===== src/rtl/alu_mdu_pkg.sv =====
// Shared definitions for the multiply/divide unit.
//   - op-code encodings (3-bit, MUL..REMU)
//   - FSM state encoding
//   - op decode helper returning the signedness / high-half / remainder flags
package alu_mdu_pkg;

   localparam logic [2:0] OP_MUL    = 3'd0;
   localparam logic [2:0] OP_MULH   = 3'd1;
   localparam logic [2:0] OP_MULHSU = 3'd2;
   localparam logic [2:0] OP_MULHU  = 3'd3;
   localparam logic [2:0] OP_DIV    = 3'd4;
   localparam logic [2:0] OP_DIVU   = 3'd5;
   localparam logic [2:0] OP_REM    = 3'd6;
   localparam logic [2:0] OP_REMU   = 3'd7;

   typedef enum logic [1:0] {
      S_IDLE = 2'd0,
      S_MUL  = 2'd1,
      S_DIV  = 2'd2,
      S_DONE = 2'd3
   } state_t;

   typedef struct packed {
      logic is_div;
      logic is_rem;
      logic is_high;
      logic s1_signed;
      logic s2_signed;
   } op_dec_t;

   function automatic op_dec_t decode_op(input logic [2:0] op);
      op_dec_t d;
      d.is_div    = op[2];
      d.is_rem    = op[2] & op[1];
      d.is_high   = !op[2] && (op != OP_MUL);
      d.s1_signed = (op == OP_MULH) || (op == OP_MULHSU) || (op == OP_DIV) || (op == OP_REM);
      d.s2_signed = (op == OP_MULH) || (op == OP_DIV) || (op == OP_REM);
      return d;
   endfunction

endpackage


===== src/rtl/alu_mdu_if.sv =====
// Request/response bundle of the multiply/divide unit.
//   master: drives start_i, op_i, src1_i, src2_i, flush_i; observes busy_o, res_valid_o, res_o
//   slave : the unit itself
interface alu_mdu_if #(
   parameter int XLEN     = 32,
   parameter int OP_WIDTH = 3
);
   logic                start_i;
   logic [OP_WIDTH-1:0] op_i;
   logic [XLEN-1:0]     src1_i;
   logic [XLEN-1:0]     src2_i;
   logic                flush_i;
   logic                busy_o;
   logic                res_valid_o;
   logic [XLEN-1:0]     res_o;

   modport master (
      output start_i, op_i, src1_i, src2_i, flush_i,
      input  busy_o, res_valid_o, res_o
   );

   modport slave (
      input  start_i, op_i, src1_i, src2_i, flush_i,
      output busy_o, res_valid_o, res_o
   );
endinterface


===== src/rtl/alu_mdu_div.sv =====
// Iterative restoring radix-2 divider over unsigned magnitudes.
//   start_i            : load dividend/divisor, begin XLEN iterations
//   abort_i            : drop the operation in flight
//   done_o             : high during the last iteration
//   quot_o / rem_o     : result of the current iteration; final while done_o is high
module alu_mdu_div #(
   parameter int XLEN = 32
) (
   input  logic            clk,
   input  logic            rst_n,
   input  logic            start_i,
   input  logic            abort_i,
   input  logic [XLEN-1:0] dividend_i,
   input  logic [XLEN-1:0] divisor_i,
   output logic            done_o,
   output logic [XLEN-1:0] quot_o,
   output logic [XLEN-1:0] rem_o
);
   localparam int CW = $clog2(XLEN + 1);

   logic [XLEN-1:0] rem_q, rem_d, quo_q, quo_d, dvs_q;
   logic [CW-1:0]   cnt_q;
   logic            active_q;
   logic [XLEN:0]   partial, diff;

   // quo_q starts as the dividend and shifts quotient bits in from the right.
   always_comb begin
      partial = {rem_q, quo_q[XLEN-1]};
      diff    = partial - {1'b0, dvs_q};
      if (diff[XLEN]) begin
         rem_d = {rem_q[XLEN-2:0], quo_q[XLEN-1]};
         quo_d = {quo_q[XLEN-2:0], 1'b0};
      end else begin
         rem_d = diff[XLEN-1:0];
         quo_d = {quo_q[XLEN-2:0], 1'b1};
      end
   end

   // Results are taken combinationally on the last iteration so the caller
   // can finish on the same edge that produces the final quotient bit.
   assign done_o = active_q && (cnt_q == CW'(1));
   assign quot_o = quo_d;
   assign rem_o  = rem_d;

   always_ff @(posedge clk or negedge rst_n) begin
      if (!rst_n) begin
         rem_q    <= '0;
         quo_q    <= '0;
         dvs_q    <= '0;
         cnt_q    <= '0;
         active_q <= 1'b0;
      end else if (start_i) begin
         rem_q    <= '0;
         quo_q    <= dividend_i;
         dvs_q    <= divisor_i;
         cnt_q    <= CW'(XLEN);
         active_q <= 1'b1;
      end else if (abort_i) begin
         active_q <= 1'b0;
      end else if (active_q) begin
         rem_q <= rem_d;
         quo_q <= quo_d;
         cnt_q <= cnt_q - CW'(1);
         if (cnt_q == CW'(1)) active_q <= 1'b0;
      end
   end
endmodule


===== src/rtl/alu_mdu.sv =====
// Multiply/divide unit: RV-style MUL/MULH/MULHSU/MULHU/DIV/DIVU/REM/REMU.
//   clk, rst_n : clock, async active-low reset
//   bus        : request (start_i/op_i/src1_i/src2_i/flush_i) and
//                response (busy_o/res_valid_o/res_o)
//
//   state  | meaning
//   IDLE   | waiting for start_i; accepts one op
//   MUL    | product of registered magnitudes, sign-fixed and registered
//   DIV    | divider iterating, one quotient bit per cycle
//   DONE   | res_valid_o high for one cycle, res_o holds the result
module alu_mdu
   import alu_mdu_pkg::*;
#(
   parameter int XLEN     = 32,
   parameter int OP_WIDTH = 3
) (
   input logic       clk,
   input logic       rst_n,
   alu_mdu_if.slave  bus
);
   localparam logic [XLEN-1:0] MIN_NEG = {1'b1, {(XLEN-1){1'b0}}};

   state_t            state_q, state_d;
   logic [2:0]        op_q, op_d;
   logic [XLEN-1:0]   src1_q, src1_d, src2_q, src2_d, res_q, res_d;
   logic              res_valid_q, res_valid_d;

   op_dec_t           dec_in, dec_q;
   logic              in_op_ok, in_neg1, in_neg2, neg1_q, neg2_q;
   logic [XLEN-1:0]   in_mag1, in_mag2, mag1_q, mag2_q;
   logic [2*XLEN-1:0] prod_mag, prod;

   logic              div_start, div_abort, div_done;
   logic [XLEN-1:0]   div_quot, div_rem;

   assign dec_in   = decode_op(bus.op_i[2:0]);
   assign in_op_ok = (bus.op_i >> 3) == '0;
   assign in_neg1  = dec_in.s1_signed & bus.src1_i[XLEN-1];
   assign in_neg2  = dec_in.s2_signed & bus.src2_i[XLEN-1];
   assign in_mag1  = in_neg1 ? -bus.src1_i : bus.src1_i;
   assign in_mag2  = in_neg2 ? -bus.src2_i : bus.src2_i;

   assign dec_q    = decode_op(op_q);
   assign neg1_q   = dec_q.s1_signed & src1_q[XLEN-1];
   assign neg2_q   = dec_q.s2_signed & src2_q[XLEN-1];
   assign mag1_q   = neg1_q ? -src1_q : src1_q;
   assign mag2_q   = neg2_q ? -src2_q : src2_q;
   assign prod_mag = {{XLEN{1'b0}}, mag1_q} * {{XLEN{1'b0}}, mag2_q};
   assign prod     = (neg1_q ^ neg2_q) ? -prod_mag : prod_mag;

   alu_mdu_div #(.XLEN(XLEN)) u_div (
      .clk        (clk),
      .rst_n      (rst_n),
      .start_i    (div_start),
      .abort_i    (div_abort),
      .dividend_i (in_mag1),
      .divisor_i  (in_mag2),
      .done_o     (div_done),
      .quot_o     (div_quot),
      .rem_o      (div_rem)
   );

   always_comb begin
      state_d     = state_q;
      op_d        = op_q;
      src1_d      = src1_q;
      src2_d      = src2_q;
      res_d       = res_q;
      res_valid_d = 1'b0;
      div_start   = 1'b0;
      div_abort   = 1'b0;
      case (state_q)
         S_IDLE: begin
            if (bus.start_i && !bus.flush_i) begin
               op_d   = bus.op_i[2:0];
               src1_d = bus.src1_i;
               src2_d = bus.src2_i;
               if (!in_op_ok) begin
                  state_d     = S_DONE;
                  res_valid_d = 1'b1;
                  res_d       = '0;
               end else if (!dec_in.is_div) begin
                  state_d = S_MUL;
               end else if (bus.src2_i == '0) begin
                  state_d     = S_DONE;
                  res_valid_d = 1'b1;
                  res_d       = dec_in.is_rem ? bus.src1_i : '1;
               end else if (dec_in.s1_signed && bus.src1_i == MIN_NEG && bus.src2_i == '1) begin
                  state_d     = S_DONE;
                  res_valid_d = 1'b1;
                  res_d       = dec_in.is_rem ? '0 : MIN_NEG;
               end else begin
                  state_d   = S_DIV;
                  div_start = 1'b1;
               end
            end
         end
         S_MUL: begin
            if (bus.flush_i) begin
               state_d = S_IDLE;
            end else begin
               state_d     = S_DONE;
               res_valid_d = 1'b1;
               res_d       = dec_q.is_high ? prod[2*XLEN-1:XLEN] : prod[XLEN-1:0];
            end
         end
         S_DIV: begin
            if (bus.flush_i) begin
               state_d   = S_IDLE;
               div_abort = 1'b1;
            end else if (div_done) begin
               state_d     = S_DONE;
               res_valid_d = 1'b1;
               // Remainder follows the dividend's sign; quotient is negative iff signs differ.
               if (dec_q.is_rem) res_d = neg1_q ? -div_rem : div_rem;
               else              res_d = (neg1_q ^ neg2_q) ? -div_quot : div_quot;
            end
         end
         S_DONE:  state_d = S_IDLE;
         default: state_d = S_IDLE;
      endcase
   end

   always_ff @(posedge clk or negedge rst_n) begin
      if (!rst_n) begin
         state_q     <= S_IDLE;
         op_q        <= '0;
         src1_q      <= '0;
         src2_q      <= '0;
         res_q       <= '0;
         res_valid_q <= 1'b0;
      end else begin
         state_q     <= state_d;
         op_q        <= op_d;
         src1_q      <= src1_d;
         src2_q      <= src2_d;
         res_q       <= res_d;
         res_valid_q <= res_valid_d;
      end
   end

   assign bus.busy_o      = (state_q != S_IDLE);
   assign bus.res_valid_o = res_valid_q;
   assign bus.res_o       = res_q;
endmodule


===== src/flat_wrapper.sv =====
// flat-port wrapper written by rule: the top's interface ports become plain ports
module alu_mdu_flat import alu_mdu_pkg::*;
#(
   parameter int XLEN     = 32,
   parameter int OP_WIDTH = 3
)
  (clk, rst_n, bus_start_i, bus_op_i, bus_src1_i, bus_src2_i, bus_flush_i, bus_busy_o, bus_res_valid_o, bus_res_o);
  alu_mdu_if #(.XLEN(XLEN), .OP_WIDTH(OP_WIDTH)) bus_i ();
  input logic clk;
  input logic rst_n;
  input wire logic [$bits(bus_i.start_i)-1:0] bus_start_i;
  input wire logic [$bits(bus_i.op_i)-1:0] bus_op_i;
  input wire logic [$bits(bus_i.src1_i)-1:0] bus_src1_i;
  input wire logic [$bits(bus_i.src2_i)-1:0] bus_src2_i;
  input wire logic [$bits(bus_i.flush_i)-1:0] bus_flush_i;
  output wire logic [$bits(bus_i.busy_o)-1:0] bus_busy_o;
  output wire logic [$bits(bus_i.res_valid_o)-1:0] bus_res_valid_o;
  output wire logic [$bits(bus_i.res_o)-1:0] bus_res_o;
  assign bus_i.start_i = bus_start_i;
  assign bus_i.op_i = bus_op_i;
  assign bus_i.src1_i = bus_src1_i;
  assign bus_i.src2_i = bus_src2_i;
  assign bus_i.flush_i = bus_flush_i;
  assign bus_busy_o = bus_i.busy_o;
  assign bus_res_valid_o = bus_i.res_valid_o;
  assign bus_res_o = bus_i.res_o;
  alu_mdu #(.XLEN(XLEN), .OP_WIDTH(OP_WIDTH)) u_core (.clk(clk), .rst_n(rst_n), .bus(bus_i));
endmodule

===== config.mk =====
export PLATFORM = asap7
export DESIGN_NAME = alu_mdu_flat
export DESIGN_NICKNAME = d
export VERILOG_FILES = /design/src/rtl/alu_mdu_pkg.sv /design/src/rtl/alu_mdu_if.sv /design/src/rtl/alu_mdu_div.sv /design/src/rtl/alu_mdu.sv /design/src/flat_wrapper.sv
export SDC_FILE = /design/constraint.sdc
export NUM_CORES = 2
export LEC_CHECK = 0
export BUFFER_PORTS_ARGS = -buffer_cell BUFx2_ASAP7_75t_R
export CAP_MARGIN = 15
export CORE_ASPECT_RATIO = 0.6
export CORE_MARGIN = 1
export CORE_UTILIZATION = 32
export CORNER = BC
export DETAILED_ROUTE_END_ITERATION = 7
export PLACE_DENSITY_LB_ADDON = 0.1
export SYNTH_ARGS = -nofsm -noshare
export SYNTH_HDL_FRONTEND = slang
export SYNTH_SLANG_ARGS = --single-unit

===== constraint.sdc =====
# times in ps, capacitances in fF
create_clock -name clk -period 2820 [get_ports clk]
set_input_delay 141 -clock clk [delete_from_list [all_inputs] [get_ports clk]]
set_output_delay 141 -clock clk [all_outputs]
set_load 1 [all_outputs]

===== asap7_excerpts/config.mk =====
# From asap7/config.mk (excerpt)
# The design's config.mk overrides what is set with ?=.
export DONT_USE_CELLS          = *x1p*_ASAP7* *xp*_ASAP7*
export DONT_USE_CELLS          += SDF* ICG*
export MIN_ROUTING_LAYER       ?= M2
export MIN_CLK_ROUTING_LAYER   ?= M4
export MAX_ROUTING_LAYER       ?= M7

===== asap7_excerpts/tech.lef =====
# From asap7/lef/asap7_tech_1x_201209.lef (excerpt)
LAYER M2
  TYPE ROUTING ;
  DIRECTION HORIZONTAL ;
  WIDTH 0.018 ;
  PITCH 0.045 0.036 ;
END M2
LAYER M3
  TYPE ROUTING ;
  DIRECTION VERTICAL ;
  PITCH 0.036 ;
  WIDTH 0.018 ;
END M3
LAYER M4
  TYPE ROUTING ;
  DIRECTION HORIZONTAL ;
  PITCH 0.048 ;
  WIDTH 0.024 ;
END M4
LAYER M5
  TYPE ROUTING ;
  DIRECTION VERTICAL ;
  PITCH 0.048 ;
  WIDTH 0.024 ;
END M5
LAYER M6
  TYPE ROUTING ;
  DIRECTION HORIZONTAL ;
  PITCH 0.064 ;
  WIDTH 0.032 ;
END M6
LAYER M7
  TYPE ROUTING ;
  DIRECTION VERTICAL ;
  PITCH 0.064 ;
  WIDTH 0.032 ;
  TYPE ROUTING ;
  DIRECTION VERTICAL ;
END M7
# From asap7/lef/asap7sc7p5t_28_R_1x_220121a.lef (excerpt)
SITE asap7sc7p5t
  CLASS CORE ;
  SIZE 0.054 BY 0.270 ;
END asap7sc7p5t

===== asap7_excerpts/setRC.tcl =====
# From asap7/setRC.tcl (excerpt)
# kohm/um and fF/um, for estimates until the routed wires are extracted.
set_layer_rc -layer M2 -resistance 4.62311E-02 -capacitance 1.84542E-01
set_layer_rc -layer M3 -resistance 3.63251E-02 -capacitance 1.53955E-01
set_layer_rc -layer M4 -resistance 2.03083E-02 -capacitance 1.89434E-01
set_layer_rc -layer M5 -resistance 1.93005E-02 -capacitance 1.71593E-01
set_layer_rc -layer M6 -resistance 1.18619E-02 -capacitance 1.76146E-01
set_layer_rc -layer M7 -resistance 1.25311E-02 -capacitance 1.47030E-01
set_wire_rc -signal -resistance 3.23151E-02 -capacitance 1.73323E-01
set_wire_rc -clock -resistance 5.13971E-02 -capacitance 1.44549E-01

===== asap7_excerpts/cells.lib =====
/* Excerpt of the cell library that the flow read, with its values unchanged. Cells: for some kinds
   of gate, the type with the most total area after synthesis. Some cells of the worst setup path
   after layout are included. Some of that path's arcs have their delay table, in full. Of an arc's
   conditions, only those that set its delay on the path are kept. Units and nominal conditions, the
   same in each file, are given once. Other cells, attributes and tables are omitted. */
/* asap7/lib/NLDM/asap7sc7p5t_INVBUF_RVT_FF_nldm_220122.lib.gz */
library (asap7sc7p5t_INVBUF_RVT_FF_nldm_211120) {
  delay_model : table_lookup;
  capacitive_load_unit (1,ff);
  leakage_power_unit : "1pW";
  time_unit : "1ps";
  voltage_unit : "1V";
  nom_temperature : 0;
  nom_voltage : 0.77;
  operating_conditions (PVT_0P77V_0C) {
    process : 1;
    temperature : 0;
    voltage : 0.77;
  }
  lu_table_template (delay_template_7x7_x1) {
    variable_1 : input_net_transition;
    variable_2 : total_output_net_capacitance;
  }
  cell (BUFx3_ASAP7_75t_R) {
    area : 0.08748;
    pin (Y) {
      direction : output;
      function : "A";
      max_capacitance : 92.16;
      timing () {
        related_pin : "A";
        timing_sense : positive_unate;
        timing_type : combinational;
        cell_fall (delay_template_7x7_x1) {
          index_1 ("5, 10, 20, 40, 80, 160, 320");
          index_2 ("1.44, 2.88, 5.76, 11.52, 23.04, 46.08, 92.16");
          values ( \
            "12.1753, 13.7857, 16.5021, 21.2998, 30.376, 48.2728, 83.9723", \
            "13.7892, 15.4008, 18.1104, 22.91, 31.9999, 49.9048, 85.5989", \
            "16.8735, 18.4813, 21.196, 26.0084, 35.091, 52.977, 88.6855", \
            "21.4569, 23.1935, 26.0286, 30.9357, 40.0614, 57.9568, 93.6266", \
            "27.9178, 29.7985, 32.795, 37.8172, 47.0131, 64.9496, 100.498", \
            "36.7644, 38.8452, 42.1467, 47.4446, 56.6964, 74.5096, 110.114", \
            "49.6091, 51.953, 55.6697, 61.3955, 71.0156, 88.8578, 124.479" \
          );
        }
      }
    }
    pin (A) {
      direction : input;
      capacitance : 0.693513;
      rise_capacitance : 0.693366;
      fall_capacitance : 0.693513;
    }
  }
  cell (INVx1_ASAP7_75t_R) {
    area : 0.04374;
    leakage_power () {
      value : 32.6162;
    }
    pin (Y) {
      direction : output;
      function : "!A";
      max_capacitance : 46.08;
    }
    pin (A) {
      direction : input;
      capacitance : 0.683716;
      rise_capacitance : 0.683678;
      fall_capacitance : 0.683716;
    }
  }
}
/* asap7/lib/NLDM/asap7sc7p5t_OA_RVT_FF_nldm_211120.lib.gz */
library (asap7sc7p5t_OA_RVT_FF_nldm_211120) {
  lu_table_template (delay_template_7x7_x1) {
    variable_1 : input_net_transition;
    variable_2 : total_output_net_capacitance;
  }
  cell (OA211x2_ASAP7_75t_R) {
    area : 0.11664;
    pin (Y) {
      direction : output;
      function : "(A1 * B * C) + (A2 * B * C)";
      max_capacitance : 92.16;
      timing () {
        related_pin : "B";
        timing_sense : positive_unate;
        timing_type : combinational;
        when : "(A1 * A2 * C)";
        cell_fall (delay_template_7x7_x1) {
          index_1 ("5, 10, 20, 40, 80, 160, 320");
          index_2 ("1.44, 2.88, 5.76, 11.52, 23.04, 46.08, 92.16");
          values ( \
            "25.5709, 28.4498, 33.0229, 40.6906, 54.6497, 81.6411, 135.344", \
            "27.1545, 30.0301, 34.6137, 42.2793, 56.2518, 83.2508, 136.919", \
            "30.2822, 33.1619, 37.7473, 45.4664, 59.4371, 86.4662, 140.152", \
            "37.2423, 40.0897, 44.6696, 52.339, 66.1468, 93.1346, 146.809", \
            "48.6831, 51.7503, 56.5542, 64.3494, 78.3568, 105.297, 158.872", \
            "65.2794, 68.6959, 73.9071, 82.1731, 96.3258, 123.216, 176.919", \
            "90.0987, 93.9446, 99.7867, 108.586, 123.282, 150.49, 204.032" \
          );
        }
      }
    }
    pin (A1) {
      direction : input;
      capacitance : 0.541166;
      rise_capacitance : 0.536639;
      fall_capacitance : 0.541166;
    }
    pin (A2) {
      direction : input;
      capacitance : 0.570419;
      rise_capacitance : 0.570067;
      fall_capacitance : 0.570419;
    }
    pin (B) {
      direction : input;
      capacitance : 0.437017;
      rise_capacitance : 0.437017;
      fall_capacitance : 0.430291;
    }
    pin (C) {
      direction : input;
      capacitance : 0.447261;
      rise_capacitance : 0.447261;
      fall_capacitance : 0.439142;
    }
  }
}
/* asap7/lib/NLDM/asap7sc7p5t_SIMPLE_RVT_FF_nldm_211120.lib.gz */
library (asap7sc7p5t_SIMPLE_RVT_FF_nldm_250407) {
  cell (AND2x2_ASAP7_75t_R) {
    area : 0.08748;
    cell_leakage_power : 91.3895;
    leakage_power () {
      value : 91.3895;
    }
    pin (Y) {
      direction : output;
      function : "(A * B)";
      max_capacitance : 92.16;
    }
    pin (A) {
      direction : input;
      capacitance : 0.565527;
      rise_capacitance : 0.565527;
      fall_capacitance : 0.554236;
    }
    pin (B) {
      direction : input;
      capacitance : 0.577011;
      rise_capacitance : 0.576139;
      fall_capacitance : 0.577011;
    }
  }
  cell (FAx1_ASAP7_75t_R) {
    area : 0.20412;
    cell_leakage_power : 145.43;
    leakage_power () {
      value : 145.43;
    }
    pin (CON) {
      direction : output;
      function : "(!A * !B) + (!A * !CI) + (!B * !CI)";
      max_capacitance : 46.08;
    }
    pin (SN) {
      direction : output;
      function : "(A * B * !CI) + (A * !B * CI) + (!A * B * CI) + (!A * !B * !CI)";
      max_capacitance : 46.08;
    }
    pin (A) {
      direction : input;
      capacitance : 2.04328;
      rise_capacitance : 2.04328;
      fall_capacitance : 2.0414;
    }
    pin (B) {
      direction : input;
      capacitance : 2.24198;
      rise_capacitance : 2.23871;
      fall_capacitance : 2.24198;
    }
    pin (CI) {
      direction : input;
      capacitance : 1.65129;
      rise_capacitance : 1.64904;
      fall_capacitance : 1.65129;
    }
  }
}
/* asap7/lib/NLDM/asap7sc7p5t_SEQ_RVT_FF_nldm_220123.lib */
library (asap7sc7p5t_SEQ_RVT_FF_nldm_220123) {
  cell (DFFASRHQNx1_ASAP7_75t_R) {
    area : 0.37908;
    leakage_power () {
      value : 190.671;
    }
    pin (QN) {
      direction : output;
      function : "IQN";
      max_capacitance : 46.08;
    }
    pin (CLK) {
      direction : input;
      capacitance : 0.503152;
      rise_capacitance : 0.503152;
      fall_capacitance : 0.502958;
    }
    pin (D) {
      direction : input;
      capacitance : 0.623429;
      rise_capacitance : 0.623429;
      fall_capacitance : 0.620511;
    }
    pin (RESETN) {
      direction : input;
      capacitance : 0.802909;
      rise_capacitance : 0.802909;
      fall_capacitance : 0.800303;
    }
    pin (SETN) {
      direction : input;
      capacitance : 1.16446;
      rise_capacitance : 1.16211;
      fall_capacitance : 1.16446;
    }
    ff (IQN,IQNN) {
      clear : "!SETN";
      clocked_on : "CLK";
      next_state : "!D";
      preset : "!RESETN";
    }
  }
}

---- After elaboration in Yosys (flattened, before gate mapping) ----
Cells that the tools add are included.
W data, S select, Z words.
storage, ports and cells
  bits of input ports ..................... 71
  output and inout bits ................... 34
  word-level logic and storage cells ...... 134
  bits in registers ....................... 205
operators by class
  add/sub/neg operators ................... 9
  mux-type cells .......................... 57
  eq/ne operators ......................... 22
  reductions and logical operators ........ 27
  bitwise logic cells ..................... 7
  multiply operators ...................... 1
operators by type and width
  operator                number
  $mux W32                24
  $neg A32 Y32            6
  $pmux W32 S3            1
  $eq A32 B32 Y1 const B  2
  $mul A32 B32 Y64        1
  $mux W64                1
  $neg A64 Y64            1
  $sub A33 B32 Y33        1
  $logic_not A32 Y1       1
  $mux W1                 20
  $mux W6                 3
  $eq A3 B3 Y1 const B    4
  $mux W2                 6
  $logic_or A1 B1 Y1      10
  $pmux W2 S4             1
  $reduce_and A7 Y1       1
  $and A1 B1 Y1           6
  $eq A3 B1 Y1 const B    2
  $eq A3 B2 Y1 const B    2
  $eq A6 B1 Y1 const B    1
  $ne A2 B1 Y1 const B    3
  $ne A2 B2 Y1 const B    3
  $reduce_and A2 Y1       3
  $reduce_bool A3 Y1      2
  other kinds (11)        18

---- Depth between registers and ports, before layout ----
  depth in word-level cells ............... 13
  depth in mapped cells ................... 51
  gate-level depth less buffers ........... 45

---- Hierarchy ----
Synthesis repeated with hierarchy kept, for this count alone.
unflattened totals
  cells, all modules ...................... 6984
  area, all modules ....................... 778.659 sq um
modules (own cells, without submodules)
  module       area each (sq um)  instances  sequential area each (sq um)  cells each
  alu_mdu      656.217            1          38.666                        6049
  alu_mdu_div  122.443            1          39.045                        935

---- Least setup slack after synthesis ----
Ideal clock, no wire load.
  path kind ............................... register -> register
  start point ............................. reg u_core.src1_q[0]
  end point ............................... reg u_core.res_q[27], in the netlist u_core.bus.res_o[27]
  arrival time ............................ 1208.8 ps
  library setup time ...................... 14.7 ps
  data required time ...................... 2805.3 ps
  stages on the path, launching flop included .. 51
  buffers on the path ..................... 7
  period minus slack after synthesis ...... 1223.5 ps
  slack ................................... 1596.5 ps
  cell sequence ........................... DFFASRHQNx1 BUFx3 BUFx2 AND5x1 AND4x1 AND3x1 AND5x1 AND3x1 AND4x1 AND3x1 AND3x1 AND2x2 AO21x1 OA211x2 BUFx2 BUFx2 BUFx2 BUFx2 [... 15 more ...] XNOR2x2 OR2x2 OR3x1 OA21x2 AND3x1 INVx1 OA21x2 OA21x2 NAND3x1 AND3x1 AO21x1 AND4x1 BUFx6f AND4x2 AND2x4 XNOR2x1 OA211x2 OA22x2
between the ends
  word-level cells in the longest chain between the ends .. 8
RTL lines
  element                 line            RTL
  from (decl)             alu_mdu.sv:25   logic [XLEN-1:0] src1_q, src1_d, src2_q, src2_d, res_q, res_d;
  from (signal assigned)  alu_mdu.sv:135  src1_q <= src1_d;
  $neg A32 Y32            alu_mdu.sv:46   assign mag1_q = neg1_q ? -src1_q : src1_q;
  $mux W32 *              alu_mdu.sv:46
  $mul A32 B32 Y64 *      alu_mdu.sv:48   assign prod_mag = {{XLEN{1'b0}}, mag1_q} * {{XLEN{1'b0}}, mag2_q};
  $neg A64 Y64            alu_mdu.sv:49   assign prod = (neg1_q ^ neg2_q) ? -prod_mag : prod_mag;
  $mux W64 *              alu_mdu.sv:49
  $mux W32 *              alu_mdu.sv:104  res_d = dec_q.is_high ? prod[2*XLEN-1:XLEN] : prod[XLEN-1:0];
  $mux W32 *              alu_mdu.sv:99   if (bus.flush_i) begin
  $pmux W32 S3 *          alu_mdu.sv:72   case (state_q)
  to (signal assigned)    alu_mdu.sv:137  res_q <= res_d;
  to (decl)               alu_mdu.sv:25
Mark *: on every way between the ends. The rest lies on a longest branch, timed or not. The select of a mux whose other input is x is not followed.
A chain may end at the register's enable or synchronous reset.

---- Worst setup path in the final report ----
  start point ............................. reg u_core.src2_q[0]
  end point ............................... reg u_core.res_q[30], in the netlist u_core.bus.res_o[30]
between the ends
  word-level cells in the longest chain between the ends .. 8
RTL lines
  element                 line            RTL
  from (decl)             alu_mdu.sv:25
  from (signal assigned)  alu_mdu.sv:136  src2_q <= src2_d;
  $neg A32 Y32            alu_mdu.sv:47   assign mag2_q = neg2_q ? -src2_q : src2_q;
  $mux W32 *              alu_mdu.sv:47
  $mul A32 B32 Y64 *      alu_mdu.sv:48
  $neg A64 Y64            alu_mdu.sv:49
  $mux W64 *              alu_mdu.sv:49
  $mux W32 *              alu_mdu.sv:104
  $mux W32 *              alu_mdu.sv:99
  $pmux W32 S3 *          alu_mdu.sv:72
Marks and branches as above.

---- The excerpt's cells in the synthesized netlist ----
cells by type
  cell              number  area (sq um)
  FAx1              879     179.421
  DFFASRHQNx1       205     77.711
  AND2x2            826     72.258
  INVx1             1555    68.016
  OA211x2           125     14.580
  BUFx3             5       0.437
  other types (46)  3205    345.415
  all cells         6800    757.839

---- Worst setup path after layout, arc by arc ----
Loads are pin plus wire capacitance. Wire resistance can move a delay away from a plain table lookup.
launch
  path kind ............................... register -> register
  clock arrival at the launching flip-flop .. 60.4 ps
arc by arc
  cell               timing arc  transitions  input wire delay (ps)  input slew (ps)  output load (fF)  arc delay (ps)
  DFFASRHQNx1        CLK->QN     rise->rise   0.0                    16.8             7.25              63.2
  AND5x2             A->Y        rise->rise   0.3                    53.9             4.00              35.2
  AND2x2             B->Y        rise->rise   1.1                    20.8             5.56              24.8
  AND4x1             C->Y        rise->rise   1.5                    22.4             6.38              40.4
  AND3x1             B->Y        rise->rise   2.6                    46.3             4.01              33.0
  AND3x1             C->Y        rise->rise   0.4                    29.8             2.06              24.4
  AND3x1             C->Y        rise->rise   0.1                    17.6             2.00              23.0
  AND3x1             C->Y        rise->rise   0.1                    17.2             2.16              23.3
  AND5x1             E->Y        rise->rise   0.5                    18.5             2.99              36.9
  NOR2x1             B->Y        rise->fall   0.6                    25.9             0.97              10.5
  XNOR2x2            B->Y        fall->fall   0.1                    25.6             2.99              25.2
  BUFx3              A->Y        fall->fall   0.8                    13.4             48.15             19.4
  [... 21 more ...]  --          --           --                     --               --                --
  AOI221x1           B2->Y       fall->rise   0.1                    9.7              4.72              25.7
  AND3x1             C->Y        rise->rise   1.3                    49.9             0.81              21.7
  INVx1              A->Y        rise->fall   0.1                    10.4             0.62              5.7
  OA211x2            C->Y        fall->fall   0.1                    6.1              0.61              25.8
  OA211x2            B->Y        fall->fall   0.1                    9.1              4.47              31.6
  NOR2x1             B->Y        fall->rise   1.8                    21.1             2.21              14.5
  AND3x1             B->Y        rise->rise   0.1                    19.4             2.53              25.3
  NOR2x1             B->Y        rise->fall   0.2                    19.9             0.78              9.0
  OR3x1              A->Y        fall->fall   0.1                    26.2             1.80              27.0
  XNOR2x1            A->Y        fall->fall   0.1                    14.7             0.69              15.8
  OA211x2            A2->Y       fall->fall   0.1                    9.2              0.74              22.0
  OA22x2             B2->Y       fall->fall   0.1                    10.4             0.67              19.0
at the end point
  arrival time ............................ 1368.0 ps
  data required time ...................... 2878.0 ps
  slack ................................... 1510.0 ps

==> flow_summary.yaml <==
run_status:
  outcome: "finished, final reports clean"
routing:
  final_routed_drc_violation_total: 0
  detailed_router_s_first_iteration_violation_count: 1368
  first_pass_iters: 4
  totalWireLength_mm: 24.1
  routed-via-count: 57300
  vias_per_cell: 7.89
  drt.antenna.violating_nets: 0
  routed_length_per_instance_um: 3.32
worst_setup_path:
  crit_path_top_delay_cell: "FAx1_ASAP7_75t_R"
  regToRegEndpoint: "u_core.bus.res_o[30]"
  crit-reg2reg-launch: "u_core.src2_q[0]"
  critPathMaxFanout: 36
  slowest_delay_ps: 87
  critPathLaunchType: "flop"
  r2r_cells: 42
  criticalPathCategory: "reg -> reg"
  worst_ep_arrival_time_ps: 1368
  cp.required_ps: 2878
  rrSetupSlack_ps: 1510
  timing.critical_path.to_type: "flop"
synthesis:
  synthSimpleGateAreaFrac: 0.264
  post-synth-top-area-fraction: 0.237
  synth-xor-area-share: 0.130
  synth.top_cells.by_area: "FAx1_ASAP7_75t_R, DFFASRHQNx1_ASAP7_75t_R, AND2x2_ASAP7_75t_R"
  yosys_register_bits: 205
  number_of_instances_in_the_synthesized_netlist: 6800
  asyncSetResetFlopFracSynth: 1.00
  synth_comb_area_leader: "simple AND/OR/NAND/NOR gates"
  yosysSeqAreaShare: 0.103
  post_synthesis_compound_gate_area_fraction: 0.126
  synth_area_sq_um: 758
  yosys_warnings: 1
  yosysTopAreaCell: "FAx1_ASAP7_75t_R"
  post_synth_fa_ha_maj_area_fraction: 0.254
  yosys_most_used_dff: "DFFASRHQNx1_ASAP7_75t_R"
  syn_avg_cell_area_sq_um: 0.111
  synthDistinctLibCells: 52
timing:
  setup_tns_ps: 0
  finalCritPeriodShare: 0.465
  grt_setup_unrepaired: "no"
  final_period_minus_worst_setup_slack_ps: 1310
  relSlewSlack: 0.0435
  clock_skew_ps: 10.0
  finalSetupViolCount: 0
  max_freq_ghz: 0.763
  final_max_slew_viol_count: 0
  tightest_slew_ps: 306
  final-hold-violation-count: 0
cells_and_area:
  areaGrowthSynthToFinish_pct: 1.98
  multi_input_area_sq_um: 587
  layout.filler_cells: 11900
  seqCellArea_sq_um: 77.7
  layout.cells.most_common_list: "INVx1_ASAP7_75t_R, FAx1_ASAP7_75t_R, AND2x2_ASAP7_75t_R, NAND2x1_ASAP7_75t_R, XNOR2x2_ASAP7_75t_R"
  layoutNonFillerInstCount: 7263
  finalNetCount: 7788
  layout_commonest_cell: "INVx1_ASAP7_75t_R"
  post_route_cells_drive_above_1_share: 0.326
  antenna_cells_inserted: 0
min_path:
  worst_hold_path.num_cells: 1
  worstHoldEndpoint: "u_core.bus.res_o[2]"
  hp-class: "reg -> reg"
  worst_min_delay_path_startpoint: "u_core.bus.res_o[2]"
cts:
  cts_tree: "done"
  cts_buffers: 12
  cts_hold_repair.buffers: 0
  post_cts_clock_slew_at_the_launch_and_capture_registers_of_the_worst_setup_and_hold_paths_ps: 19
  cts.htree.levels: 1
  cts-root-buf: "BUFx16f_ASAP7_75t_R"
  clock_sinks: 205
  clk_latency_ps: 71
  cts-resized-gates: 0
  cts_max_path_bufs: 3
  post_cts_setup_repair_bufs: 0
global_route:
  largest_net_degree_at_the_start_of_global_routing: 82
  grt_use_m3: 0.168
  grt_util_all_layers: 0.111
  m4_usage: 0.0427
  grt_pass1_vias: 49900
  grt_first_pass_wirelength_mm: 34.3
  grt_use_m2: 0.337
  grt-ovfl-total: 0
  globalRoute.busiestLayer: "M2"
die:
  width_of_the_die_um: 64.8
  die_area_sq_um: 2570
  placement_rows: 139
  chipHeight_um: 39.7
  core-area_sq_um: 2350
  floorplan.initialDensity: 0.322
  i_o_pin_count: 105
placement:
  detailed_place_hpwl_mm: 19.4
  dp.cells: 7243
  port_buffers: 104
  routabilityCongestion: 0.619
job:
  maxcap_viol_count: 0
==> kinds of logic after synthesis <==
kind of cell / Yosys count
adder cells (fa/ha/maj): 981
flip-flops: 205
AO/OA/AOI/OAI: 876
buffers and inverters: 1894
other: 1
XOR/XNOR: 612
AND/OR/NAND/NOR: 2231
==> critical path: cells and delay by family, from the launching register on <==
family / cells / cell delay [ps]
AOI/OAI and AO/OA: 9 / 212
xor gates and xnor gates: 3 / 69
adders and majority gates: 7 / 329
buffers and inverters: 6 / 83
DFF: 1 / 63
and+or+nand+nor: 17 / 440
==> synthesized netlist by cell type, drive strengths merged, types with 102 or more instances <==
| cell type | number |
|---|---|
| OR2 | 139 |
| INV | 1559 |
| FA | 879 |
| MAJ | 102 |
| AO21 | 311 |
| OA211 | 125 |
| BUF | 335 |
| OR3 | 143 |
| NAND2 | 589 |
| AND2 | 828 |
| XOR2 | 215 |
| NOR2 | 220 |
| DFFASRHQN | 205 |
| OA21 | 206 |
| XNOR2 | 397 |
| AND3 | 160 |
==> stage by stage <==
step                      area [sq um]  worst slack (ps)  hold slack [ps]   util
after floorplan                    767              1597             37.2      -
after global placement             766              1540             40.3  0.325
after detailed placement           766              1545             40.0  0.325
after CTS                          773              1540             40.3  0.328
after global routing               773              1477             41.8  0.328
final                              773              1510             40.5  0.328
==> state kept, by name, summed over array words and instances (netlist names) <==
signal                  cells
u_core.bus.res_o           32
u_core.bus.res_valid_o      1
u_core.op_q                 3
u_core.src1_q              32
u_core.src2_q              32
u_core.state_q              2
u_core.u_div.active_q       1
u_core.u_div.cnt_q          6
u_core.u_div.dvs_q         32
u_core.u_div.quo_q         32
u_core.u_div.rem_q         32
==> per-layer routing <==
metal,wire [um],vias up
M1,-,18500
M2,12100,35000
M3,8980,3645
M4,2810,154
M5,188,4
M6,2,0
M7,0,-
==> worst max path at each step <==
stage | slack (ps) | depth (start not counted) | endpoint | start
2_1_floorplan | 1597 | 50 | u_core.bus.res_o[27] | u_core.src1_q[0]
3_3_place_gp | 1540 | 45 | u_core.bus.res_o[27] | u_core.src1_q[0]
3_5_place_dp | 1545 | 45 | u_core.bus.res_o[27] | u_core.src1_q[0]
4_1_cts | 1540 | 44 | u_core.bus.res_o[27] | u_core.src1_q[1]
5_1_grt | 1477 | 43 | u_core.bus.res_o[27] | u_core.src1_q[1]
6_report | 1510 | 42 | u_core.bus.res_o[30] | u_core.src2_q[0]
==> layout make-up <==
type,instances,area share
inverters,1559,0.0883
clock inverters,4,0.000811
repair buffers,155,0.0157
flip-flops and latches,205,0.101
clock buffers,16,0.00773
tie cells,205,0.0116
well taps,419,0.0158
multi-input cells,4700,0.759
Power is not shown: default switching activity piles up to over one toggle a cycle in this logic, so the estimate is an artifact.
